## config.mk

```make
export PLATFORM = asap7
export DESIGN_NAME = alu_seq_shifter
export DESIGN_NICKNAME = d
export VERILOG_FILES = /design/src/rtl/alu_seq_shifter.sv
export SDC_FILE = /design/constraint.sdc
export NUM_CORES = 1
export LEC_CHECK = 0
export BUFFER_PORTS_ARGS = -buffer_cell BUFx2_ASAP7_75t_R
export CORE_ASPECT_RATIO = 1.75
export CORE_UTILIZATION = 40
export CORNER = BC
export DETAILED_ROUTE_END_ITERATION = 8
export SYNTH_ARGS = -nofsm -noshare
export SYNTH_HDL_FRONTEND = slang
export SYNTH_SLANG_ARGS = --single-unit
```

## constraint.sdc

```tcl
# times in ps, capacitances in fF
create_clock -name clk -period 260 [get_ports clk]
set_clock_uncertainty 20 [all_clocks]
set_input_delay 52 -clock clk [delete_from_list [all_inputs] [get_ports clk]]
set_output_delay 52 -clock clk [all_outputs]
set_load 0.5 [all_outputs]
```

## src/rtl/alu_seq_shifter.sv

```systemverilog
// Multi-cycle LSL/LSR/ASR/ROR shift unit beside the alu, shifting up to STEP bits per clock.
// Latency: max(1, ceil(k/STEP)) clocks from the accepting edge to the done pulse.
// Backpressure: busy is high while shifting and start is ignored then; start is accepted in IDLE or DONE.
module alu_seq_shifter #(
    parameter int W    = 16,
    parameter int STEP = 1
) (
    input  logic         clk,
    input  logic         rst,
    input  logic         start,
    input  logic [4:0]   alu_op,
    input  logic [W-1:0] operandA,
    input  logic [W-1:0] operandB,
    output logic         busy,
    output logic         done,
    output logic [W-1:0] resultAccumulator,
    output logic [3:0]   flags
);

    // Remaining-count width must hold the value W itself (saturated amount).
    localparam int RW = $clog2(W + 1);

    localparam logic [4:0]    OP_LSL = 5'b00011;
    localparam logic [4:0]    OP_LSR = 5'b00100;
    localparam logic [4:0]    OP_ASR = 5'b00101;
    localparam logic [4:0]    OP_ROR = 5'b00110;

    localparam logic [W-1:0]  W_VAL  = W'(W);
    localparam logic [RW-1:0] W_R    = RW'(W);
    localparam logic [RW-1:0] STEP_R = RW'(STEP);

    typedef enum logic [1:0] {
        S_IDLE  = 2'd0,
        S_SHIFT = 2'd1,
        S_DONE  = 2'd2
    } state_t;

    state_t         r_state;
    state_t         w_next;

    logic [4:0]     r_op;
    logic [W-1:0]   r_opa;
    logic [W-1:0]   r_work;
    logic [RW-1:0]  r_rem;

    logic           w_accept;
    logic           w_supported;
    logic [W-1:0]   w_mod;
    logic [RW-1:0]  w_k;
    logic           w_zero_path;

    logic [RW-1:0]  w_s;
    logic           w_last;
    logic [2*W-1:0] w_ext;
    logic [W-1:0]   w_step_res;
    logic           w_step_c;
    logic [3:0]     w_fin_flags;

    // Effective amount: ROR wraps modulo W, the linear shifts saturate at W.
    always_comb begin
        w_accept    = start && ((r_state == S_IDLE) || (r_state == S_DONE));
        w_supported = (alu_op == OP_LSL) || (alu_op == OP_LSR) ||
                      (alu_op == OP_ASR) || (alu_op == OP_ROR);
        w_mod       = operandB % W_VAL;
        if (alu_op == OP_ROR) begin
            w_k = w_mod[RW-1:0];
        end else if (operandB >= W_VAL) begin
            w_k = W_R;
        end else begin
            w_k = operandB[RW-1:0];
        end
        w_zero_path = !w_supported || (w_k == '0);
    end

    // One shift step of min(STEP, remaining) positions, with the last bit shifted out.
    always_comb begin
        w_s        = (r_rem > STEP_R) ? STEP_R : r_rem;
        w_last     = (r_rem == w_s);
        w_ext      = '0;
        w_step_res = r_work;
        w_step_c   = 1'b0;
        case (r_op)
            OP_LSL: begin
                // Upper half collects the bits pushed out; its LSB is the last one.
                w_ext      = {{W{1'b0}}, r_work} << w_s;
                w_step_res = w_ext[W-1:0];
                w_step_c   = w_ext[W];
            end
            OP_LSR: begin
                w_ext      = {r_work, {W{1'b0}}} >> w_s;
                w_step_res = w_ext[2*W-1:W];
                w_step_c   = w_ext[W-1];
            end
            OP_ASR: begin
                w_ext      = $signed({r_work, {W{1'b0}}}) >>> w_s;
                w_step_res = w_ext[2*W-1:W];
                w_step_c   = w_ext[W-1];
            end
            OP_ROR: begin
                w_ext      = {r_work, r_work} >> w_s;
                w_step_res = w_ext[W-1:0];
                w_step_c   = w_ext[W-1];
            end
            default: begin
                w_ext      = '0;
                w_step_res = r_work;
                w_step_c   = 1'b0;
            end
        endcase
        w_fin_flags = {w_step_res[W-1],
                       (w_step_res == '0),
                       w_step_c,
                       (r_op == OP_LSL) && (w_step_res[W-1] != r_opa[W-1])};
    end

    // State register; reset dominates everything, including start.
    always_ff @(posedge clk) begin
        if (rst) begin
            r_state <= S_IDLE;
        end else begin
            r_state <= w_next;
        end
    end

    // Next-state and handshake outputs.
    always_comb begin
        w_next = r_state;
        busy   = 1'b0;
        done   = 1'b0;
        case (r_state)
            S_IDLE: begin
                if (start) begin
                    w_next = w_zero_path ? S_DONE : S_SHIFT;
                end
            end
            S_SHIFT: begin
                busy = 1'b1;
                if (w_last) begin
                    w_next = S_DONE;
                end
            end
            S_DONE: begin
                done = 1'b1;
                if (start) begin
                    w_next = w_zero_path ? S_DONE : S_SHIFT;
                end else begin
                    w_next = S_IDLE;
                end
            end
            default: begin
                w_next = S_IDLE;
            end
        endcase
    end

    // Operand capture, stepwise shifting, and result/flag update on completion only.
    always_ff @(posedge clk) begin
        if (rst) begin
            r_op              <= '0;
            r_opa             <= '0;
            r_work            <= '0;
            r_rem             <= '0;
            resultAccumulator <= '0;
            flags             <= '0;
        end else if (w_accept) begin
            r_op   <= alu_op;
            r_opa  <= operandA;
            r_work <= operandA;
            r_rem  <= w_k;
            if (w_zero_path) begin
                // Nothing shifted out: carry and overflow stay clear.
                resultAccumulator <= operandA;
                flags             <= {operandA[W-1], (operandA == '0), 2'b00};
            end
        end else if (r_state == S_SHIFT) begin
            r_work <= w_step_res;
            r_rem  <= r_rem - w_s;
            if (w_last) begin
                resultAccumulator <= w_step_res;
                flags             <= w_fin_flags;
            end
        end
    end

endmodule
```

==> summary.md, run 1 <==
| Metric | Value |
|---|---|
| Fin crit share | 93.9% |
| Area growth from synthesis to layout | 17.9% |
| Final ANT Viol Nets | 0 |
| Minimum clock period | 244 ps |
| Worst Tran Pin Value | 68.8 ps |
| R2r worst-path depth | 8 |
| Worst-path fanout max | 17 |
| Drt drc | 0 |
| Synth cell types | 29 |
| Ys Warns | 1 |
| FF-to-FF End | r_work[12] |
| Clock Tree Buf Depth | 2 |
| Post-DP HPWL | 788 µm |
| Final nets | 470 |
| R2R setup slack | 16 ps |
| Core Rows | 51 |
| VDD IR max | 0.00331 V |
| Reg2reg start | r_op[2] |
| Max_cap viols | 0 |
| Synth area leader | DFFHQNx1 |
| Largest net degree at the start of global routing | 31 |
| Hold Vio Cnt, Final | 0 |
| CTS Buf Count | 5 |
| Most used cell, CP | OA22x2 |
| Flop and latch count out of synthesis | 48 |
| # placed instances | 525 |
| Synthesized Nets | 407 |
| H-tree depth | 2 |
| Mapped Cells | 367 |
| Most common cell after layout, fill and taps aside | BUFx2 |
| Core area | 109 µm² |
| Clk slew on worst S/H paths | 22 ps |
| Critical path class | register to register |
| Reg power frac | 46.9% |
| Post-CTS Resized | 0 |
| Die H | 16.0 µm |
| Total wire length | 1000 µm |
| Worst skew pair latency | 45 ps |
| Pre-CTS setup slack | -6.00 ps |
| Most frequent cells in the layout | 61 x BUFx2, 48 x NOR2x1, 48 x DFFHQNx1 |
| GRT overflow | 0 |
| Slew Limit Headroom | 78.5% |
| Hold Path Cell Cnt | 2 |
| First-pass GRT wire length | 1600 µm |
| Hold path startpoint | alu_op[3] |
| Main area contributors after synthesis | DFFHQNx1 31%, NOR2x1 9.4%, OA22x2 9.2%, OA21x2 8.9%, AND2x2 5.3% |
| Share of layout cells above drive strength 1 | 50.1% |
| Setup crit start kind | register |
| Fill count | 630 |
| Pwr dens | 13,000 nW/µm² |
| Drt initial violations | 58 |
| Worst EP arrival | 262 ps |
| Vias | 3,430 |
| I/O Pins | 62 |
| Power Total | 681 µW |
| Clock sinks | 48 |
| Leak pwr | 32.8 nW |
| Die Width | 9.97 µm |
| Post-detailed-route wirelength per cell | 1.88 µm |
| Req. time, crit path | 278 ps |
| GRT Util Overall | 8.02% |
| CP cell instances | INVx2 > OR4x1 > BUFx3 > OA22x2 > OA22x2 > AO21x1 > OA21x2 > NOR2x1 |
| Fin Hold WS | 7.89 ps |
| Finished Layout Cells | 533 |
| Syn Std Cell Area | 44.5 µm² |
| Max-slew violation count | 0 |
| Worst setup margin | 15.7 ps |
| Starting Density | 40.7% |
| Post-CTS setup buffer count | 0 |
| WHS Endpoint | r_op[3] |
| Pre-antenna DRT Iters | 4 |
| Port Buffers | 61 |
| RSZ-0062 raised after global routing | false |
| Logic gate share of total power | 30.9% |
| Antenna Diode Count | 0 |
| Slowest cell on the critical path | DFFHQNx1 |
| Syn_area_per_cell | 0.121 µm² |
| Power Internal | 462 µW |
| Clock network fraction of total power | 22.1% |
| Root buffer cell | BUFx4 |
| Hold-fix buffers, CTS | 0 |
| Final setup viols | 0 |
| Switching part of the total | 32.2% |
| Outcome | completed |
| Hold Crit Class | input port to register |
| Via/cell ratio | 6.44 |
| CTS tree | built |
| CP max stage delay | 52 ps |
| Sequential area share after synthesis | 31.5% |
| Max frequency | 4090 MHz |
| GPL Wtd Cong | 0.578 |
| Psw | 219 µW |
| Vias in the first global route | 3,450 |
| Synth top area share | 31.5% |
| Total die area | 159 µm² |
| CP Capture Type | register |
## worst max-delay path, delay by kind of cell, from the launching register on
| kind | cells | cell delay (ps) |
|---|---|---|
| compound gates | 4 | 88 |
| buf+inv | 2 | 36 |
| flops | 1 | 51 |
| simple gates | 2 | 39 |
## power groups by stage
stage	clock, mW	combinational, mW	sequential [mW]
after detailed placement	0	0.211	0.330
after floorplan	0	0.164	0.329
after CTS	0.154	0.211	0.320
after global routing	0.160	0.220	0.321
after global placement	0	0.210	0.330
final	0.151	0.211	0.320
## cells by family (layout without fill, tap and decap cells)
family	count (synthesis)	in the layout	synth area share [%]
flops	48	48	31.5
compound gates	120	120	31.2
simple gates	142	142	29.4
buf+inv	57	121	7.96
## stage by stage
| stage | utilization, % | TNS [ps] | cell area (µm²) |
|---|---|---|---|
| finish | 48.0 | 0 | 52.5 |
| global route | 48.0 | 0 | 52.5 |
| CTS | 48.0 | 0 | 52.5 |
| detailed placement | 47.3 | -77.8 | 51.7 |
| global placement | 47.3 | -35.8 | 51.7 |
| floorplan | - | 0 | 44.5 |
## registers in the layout, summed over array words and instances, names as in the netlist
name,cells
resultAccumulator,16
r_rem,5
flags,3
r_op,5
r_state,2
r_work,16
r_opa,1
## cell type report
cell class	count	area, µm²	area share (%)
Clock buffer	5	0.510	0.973
Clock inverter	3	0.219	0.417
Inverter	33	1.46	2.78
Multi-Input combinational cell	262	27.0	51.4
Sequential cell	48	14.0	26.7
Tap cell	102	2.97	5.67
Timing Repair Buffer	80	6.34	12.1
## how the worst max path moves through the flow
stage | endpoint | slack (ps) | cells past startpoint | from
6_report | r_work[12] | 16 | 8 | r_op[2]
5_1_grt | r_work[3] | 11 | 8 | r_op[2]
4_1_cts | r_work[12] | 18 | 8 | r_op[2]
3_5_place_dp | resultAccumulator[2] | -6 | 9 | operandB[14]
3_3_place_gp | resultAccumulator[11] | -3 | 9 | operandB[14]
2_1_floorplan | resultAccumulator[9] | 7 | 8 | operandB[14]
## routing by layer
layer,track usage (%),up-vias,wire (µm)
M1,-,1396,-
M2,14.3,1857,330
M3,19.4,146,567
M4,2.01,31,67
M5,2.64,0,37
M6,0,0,0
M7,0,-,0
## cell usage after synthesis (all sizes together)
cell and count:
DFFHQN 48, NOR2 48, OA21 39, INV 33
OA22 28, AND2 27, BUF 24, AO21 21
OR2 19, NAND2 13, AOI21 11, OA211 11
OR4 11, AND3 8, AND4 7, OR3 5
OAI21 3, OAI22 3, AOI211 2, OR5 2
AND5 1, AO221 1, AO32 1, NAND3 1
Note: power is estimated with default switching activity, not from simulation.
==> run 2: changes to the inputs <==
Settings changed: ABC_AREA set to 1, PLACE_DENSITY set to 0.63.
==> summary.md, run 2 <==
| Metric | Value |
|---|---|
| Clock Tree Buf Depth | 2 |
| Die H | 16.2 µm |
| Ys flop type | DFFHQNx1 |
| Worst EP arrival | 258 ps |
| Via/cell ratio | 6.27 |
| WHS Endpoint | r_op[4] |
| Post-DP HPWL | 825 µm |
| CP Capture Type | register |
| Final setup viols | 0 |
| Drt drc | 0 |
| Clock sinks | 48 |
| Critical path class | register to register |
| Vias | 3,512 |
| Setup_tns | 0 ps |
| Syn Std Cell Area | 46.3 µm² |
| H-tree depth | 2 |
| Xor/xnor share of the synthesized area | 0.346% |
| Simple-gate share of the synthesized area | 20.6% |
| R2R setup slack | 16 ps |
| Port Buffers | 61 |
| Worst Tran Pin Value | 82.5 ps |
| M4 wire length | 51 µm |
| Hold Path Cell Cnt | 2 |
| Core area | 114 µm² |
| Reg power frac | 44.7% |
| List of most frequent post-synthesis cells | 62 x AOI21x1, 55 x INVx1, 48 x DFFHQNx1 |
| Max-slew violation count | 0 |
| Slew Limit Headroom | 74.2% |
| Vias in the first global route | 3,607 |
| Final nets | 495 |
| Largest net degree at the start of global routing | 30 |
| Power Internal | 467 µW |
| Max_cap viols | 0 |
| Worst-path fanout max | 19 |
| Share of layout cells above drive strength 1 | 27.2% |
| Ys Warns | 1 |
| Fin crit share | 93.7% |
| Area growth from synthesis to layout | 17.8% |
| Worst skew pair latency | 45 ps |
| Pre-antenna DRT Iters | 2 |
| Starting Density | 40.7% |
| Sequential area share after synthesis | 30.2% |
| CTS tree | built |
| Switching part of the total | 35.6% |
| Post-CTS setup buffer count | 0 |
| Top-count cell post-synth | AOI21x1 |
| Hold path startpoint | alu_op[4] |
| Max frequency | 4100 MHz |
| RSZ-0062 raised after global routing | false |
| Post-synthesis adder-cell area fraction | 0% |
| Hold Crit Class | input port to register |
| M3 routed WL | 606 µm |
| Setup crit start kind | register |
| Most frequent cells in the layout | 62 x AOI21x1, 61 x BUFx2, 55 x INVx1 |
| R2r worst-path depth | 12 |
| Mapped Cells | 393 |
| First-pass GRT wire length | 1650 µm |
| Drt initial violations | 39 |
| Flop and latch count out of synthesis | 48 |
| Minimum clock period | 244 ps |
| FF-to-FF End | flags[2] |
| Post-detailed-route wirelength per cell | 1.83 µm |
| Logic gate share of total power | 32.9% |
| Req. time, crit path | 274 ps |
| Clk slew on worst S/H paths | 21 ps |
| Pwr dens | 13,300 nW/µm² |
| Synth top area share | 30.2% |
| Die Width | 10.1 µm |
| Synth cell types | 27 |
| GRT Util Overall | 8.04% |
| Clock network fraction of total power | 22.5% |
| Root buffer cell | BUFx4 |
| Antenna Diode Count | 0 |
| Most common cell after layout, fill and taps aside | AOI21x1 |
| Syn_area_per_cell | 0.118 µm² |
| Total wire length | 1020 µm |
| Power Total | 725 µW |
| GRT overflow | 0 |
| M2 WL | 322 µm |
| Total die area | 165 µm² |
| Main area contributors after synthesis | DFFHQNx1 30%, AOI21x1 16%, OAI21x1 8.3%, NOR2x1 5.7%, NAND2x1 5.3% |
| Largest family of logic cells by synthesized area | compound AO/OA/AOI/OAI gates |
| Async SR Flop Fraction | 0% |
| I/O Pins | 62 |
| Hold Vio Cnt, Final | 0 |
| Biggest regs | r_work: 16 flops, resultAccumulator: 16 flops |
| Psw | 258 µW |
| Leak pwr | 30.6 nW |
| Reg2reg start | r_op[3] |
| Final Core Density | 48.0% |
| CTS Buf Count | 5 |
| Outcome | completed |
| Synthesized Nets | 433 |
| Fin Hold WS | 2.87 ps |
| VDD IR max | 0.00356 V |
| Final ANT Viol Nets | 0 |
| Core Rows | 52 |
| Share of the synthesized area in compound gates (AO/OA/AOI/OAI) | 39.0% |
| GPL Wtd Cong | 0.563 |
| Synth area leader | DFFHQNx1 |
run 2: cell types whose count changed after synthesis, moves of 5 or more:
cell / previous run / this run
INVx1: 32 / 55
OA21x2: 39 / 16
OR3x1: 5 / 0
NOR2x1: 48 / 30
AND3x1: 8 / 18
OAI21x1: 3 / 33
AND4x1: 7 / 1
OA22x2: 28 / 0
AND2x2: 27 / 10
NAND2x1: 12 / 28
AOI21x1: 11 / 62
OR2x2: 19 / 0
AOI22x1: 0 / 14
OA211x2: 11 / 3
run 2: cells by family after synthesis:
logic type,count (synthesis)
buffers and inverters,84
AND/OR/NAND/NOR,103
flip-flops,48
XOR/XNOR,1
AO/OA/AOI/OAI,157
run 2: final cells by class:
class | instances | area [µm²]
Fill cell | 646 | 59.2
Sequential cell | 48 | 14.0
Tap cell | 104 | 3.03
Clock inverter | 1 | 0.0729
Timing Repair Buffer | 81 | 6.37
Clock buffer | 7 | 0.744
Multi-Input combinational cell | 261 | 27.7
Inverter | 58 | 2.60
run 2: metal layers:
metal | GRT usage [%] | vias to the layer above | part of all wire, %
M1 | - | 1452 | -
M2 | 14.0 | 1891 | 31
M3 | 19.5 | 134 | 59
M4 | 1.75 | 35 | 5.0
M5 | 2.96 | 0 | 4.1
M6 | 0 | 0 | 0
M7 | 0 | - | 0
run 2: repair_timing:
item,CTS,global route
hold buffers,0,0
endpoints found under the setup margin,0,1
gates resized for setup,0,1
run 2: worst max path at each step:
stage                  from       end  slack [ps]  depth (start not counted)
floorplan           r_op[1]  flags[2]          10                         11
global placement    r_op[3]  flags[2]          18                         12
detailed placement  r_op[3]  flags[2]          17                         12
CTS                 r_op[3]  flags[2]          15                         12
global route        r_op[3]  flags[2]           2                         12
finish              r_op[3]  flags[2]          16                         12
run 2: power groups by stage:
stage               logic, mW  registers (mW)  clock network, mW
global route            0.251           0.325              0.172
CTS                     0.240           0.324              0.164
global placement        0.237           0.334                  0
finish                  0.238           0.324              0.163
detailed placement      0.239           0.334                  0
floorplan               0.190           0.332                  0
run 2: through the flow:
| step | area, µm² | setup WS, ps | std cells |
|---|---|---|---|
| CTS | 54.6 | 15.3 | 560 |
| floorplan | 46.3 | 9.61 | 393 |
| finish | 54.6 | 16.4 | 560 |
| detailed placement | 53.7 | 16.9 | 552 |
| global placement | 53.7 | 17.8 | 552 |
| global route | 54.6 | 1.83 | 560 |
run 2: critical path, stage by stage, from the launching register on:
cell and delay (ps):
DFFHQNx2 52, NAND3x1 19, NOR2x1 16, BUFx6f 25, NAND2x1 17, OAI21x1 11
NOR2x1 10, NAND2x1 13, NOR2x1 12, NAND2x1 8, NOR2x1 9, NAND2x1 8
AOI21x1 9
==> run 3: changes to the inputs <==
--- a/config.mk
+++ b/config.mk
@@ -8,3 +8,3 @@
 export ABC_AREA = 1
-export BUFFER_PORTS_ARGS = -buffer_cell BUFx2_ASAP7_75t_R
+export BUFFER_PORTS_ARGS = -buffer_cell BUFx4_ASAP7_75t_R
 export CORE_ASPECT_RATIO = 1.75
--- a/constraint.sdc
+++ b/constraint.sdc
@@ -5,2 +5,2 @@
 set_output_delay 52 -clock clk [all_outputs]
-set_load 0.5 [all_outputs]
+set_load 2 [all_outputs]
==> summary.md, run 3 (synthesis results as in run 2) <==
| Metric | Value |
|---|---|
| CP max stage delay | 48 ps |
| Post-CTS Resized | 0 |
| Most frequent cells in the layout | 66 x BUFx4, 62 x AOI21x1, 55 x INVx1 |
| Clk slew on worst S/H paths | 22 ps |
| Area growth from synthesis to layout | 22.4% |
| Hold Path Cell Cnt | 2 |
| Setup crit start kind | register |
| Finished Layout Cells | 560 |
| Hold-fix buffers, CTS | 0 |
| WHS Endpoint | r_op[3] |
| Starting Density | 40.7% |
| Minimum clock period | 247 ps |
| Total die area | 165 µm² |
| CP cell instances | NAND2x1 > NOR2x2 > NAND2x1 > OAI21x1 > INVx2 > OAI21x1 > NOR2x1 > NAND2x1 > NOR2x1 > NAND2x1 > AOI21x1 |
| Psw | 263 µW |
| Max_cap viols | 0 |
| I/O Pins | 62 |
| Most used cell, CP | NAND2x1 |
| Vias | 3,531 |
| R2R setup slack | 13 ps |
| Largest net degree at the start of global routing | 30 |
| Share of layout cells above drive strength 1 | 27.0% |
| Antenna Diode Count | 0 |
| Worst skew pair latency | 44 ps |
| Post-DP HPWL | 827 µm |
| Worst Tran Pin Value | 60.5 ps |
| GPL Wtd Cong | 0.553 |
| Hold Crit Class | input port to register |
| First-pass GRT wire length | 1670 µm |
| Die Width | 10.1 µm |
| Slew Limit Headroom | 81.1% |
| GRT overflow | 0 |
| Core Rows | 52 |
| H-tree depth | 2 |
| Critical path class | register to register |
| Post-DP Area | 55.6 µm² |
| Worst EP arrival | 262 ps |
| Final ANT Viol Nets | 0 |
| Core area | 114 µm² |
| CP Capture Type | register |
| Leak pwr | 32.9 nW |
| Biggest regs | r_work: 16 flops, resultAccumulator: 16 flops |
| Clock Tree Buf Depth | 2 |
| Worst setup margin | 13.5 ps |
| Vias in the first global route | 3,654 |
| Req. time, crit path | 276 ps |
| Post-detailed-route wirelength per cell | 1.84 µm |
| Port Buffers | 61 |
| Worst-path fanout max | 11 |
| Pwr dens | 13,900 nW/µm² |
| Power Total | 788 µW |
| Reg power frac | 41.0% |
| Outcome | completed |
| Hold Vio Cnt, Final | 0 |
| Final setup viols | 0 |
| Slowest cell on the critical path | DFFHQNx1 |
| Hold path startpoint | alu_op[3] |
| Drt initial violations | 38 |
| VDD IR max | 0.00392 V |
| Setup_tns | 0 ps |
| Post-route cell area | 56.7 µm² |
| Clock network fraction of total power | 26.1% |
| Switching part of the total | 33.3% |
| Pre-CTS setup slack | 14.1 ps |
| Max frequency | 4060 MHz |
| RSZ-0062 raised after global routing | false |
| # placed instances | 552 |
| Fin crit share | 94.8% |
| R2r worst-path depth | 11 |
| Via/cell ratio | 6.31 |
| Clock sinks | 48 |
| FF-to-FF End | flags[2] |
| Post-CTS setup buffer count | 0 |
| CTS Buf Count | 5 |
| CTS tree | built |
| Total wire length | 1030 µm |
| Max-slew violation count | 0 |
| Final nets | 495 |
| Most common cell after layout, fill and taps aside | BUFx4 |
| Pre-antenna DRT Iters | 3 |
| Root buffer cell | BUFx4 |
| Die H | 16.2 µm |
| Reg2reg start | r_rem[3] |
| Power Internal | 525 µW |
| GRT Util Overall | 8.13% |
| Drt drc | 0 |
| Logic gate share of total power | 32.9% |
## run 3: cell types whose count changed in the layout (fill, tap and decap cells not counted), sizes merged
cell	change
INV	-1
BUF	+1
## run 3: routing by layer
metal / GRT usage, % / vias up / wire length, µm
M5: 3.41 / 0 / 53
M2: 14.1 / 1889 / 322
M6: 0 / 0 / 0
M3: 19.3 / 149 / 593
M7: 0 / - / 0
M1: - / 1452 / -
M4: 1.90 / 41 / 63
## run 3: cell type report
| cell class | count | area (µm²) |
|---|---|---|
| timing repair buffer | 81 | 8.21 |
| tap | 104 | 3.03 |
| inverter | 58 | 2.60 |
| clock buffer | 8 | 1.14 |
| sequential | 48 | 14.0 |
| fill | 666 | 57.0 |
| multi-input combinational | 261 | 27.7 |
## run 3: how the worst max path moves through the flow
| stage | startpoint | to | slack, ps | depth (start not counted) |
|---|---|---|---|---|
| after floorplan | r_op[1] | flags[2] | 10 | 11 |
| after global placement | r_rem[3] | flags[2] | 15 | 12 |
| after detailed placement | operandB[12] | flags[0] | 14 | 10 |
| after CTS | r_rem[3] | flags[2] | 15 | 11 |
| after global routing | r_rem[3] | flags[2] | 2 | 11 |
| final | r_rem[3] | flags[2] | 13 | 11 |
## run 3: worst max-delay path, delay by kind of cell (launching register included)
kind,cells,cell delay [ps]
simple gates,7,100
compound gates,3,40
buf+inv,1,24
flops,1,48
## run 3: through the flow
| step | utilization, % | hold WS [ps] |
|---|---|---|
| 2_1_floorplan | - | 24.1 |
| 3_3_place_gp | 48.9 | 25.3 |
| 3_5_place_dp | 48.9 | 26.3 |
| 4_1_cts | 49.9 | 6.34 |
| 5_1_grt | 49.9 | 5.02 |
| 6_report | 49.9 | 6.90 |
## run 3: power groups by stage
stage	clock network (mW)	logic (mW)	registers, mW
4_1_cts	0.210	0.261	0.324
6_report	0.206	0.259	0.323
5_1_grt	0.216	0.271	0.325
3_3_place_gp	0	0.258	0.334
2_1_floorplan	0	0.196	0.332
3_5_place_dp	0	0.260	0.334
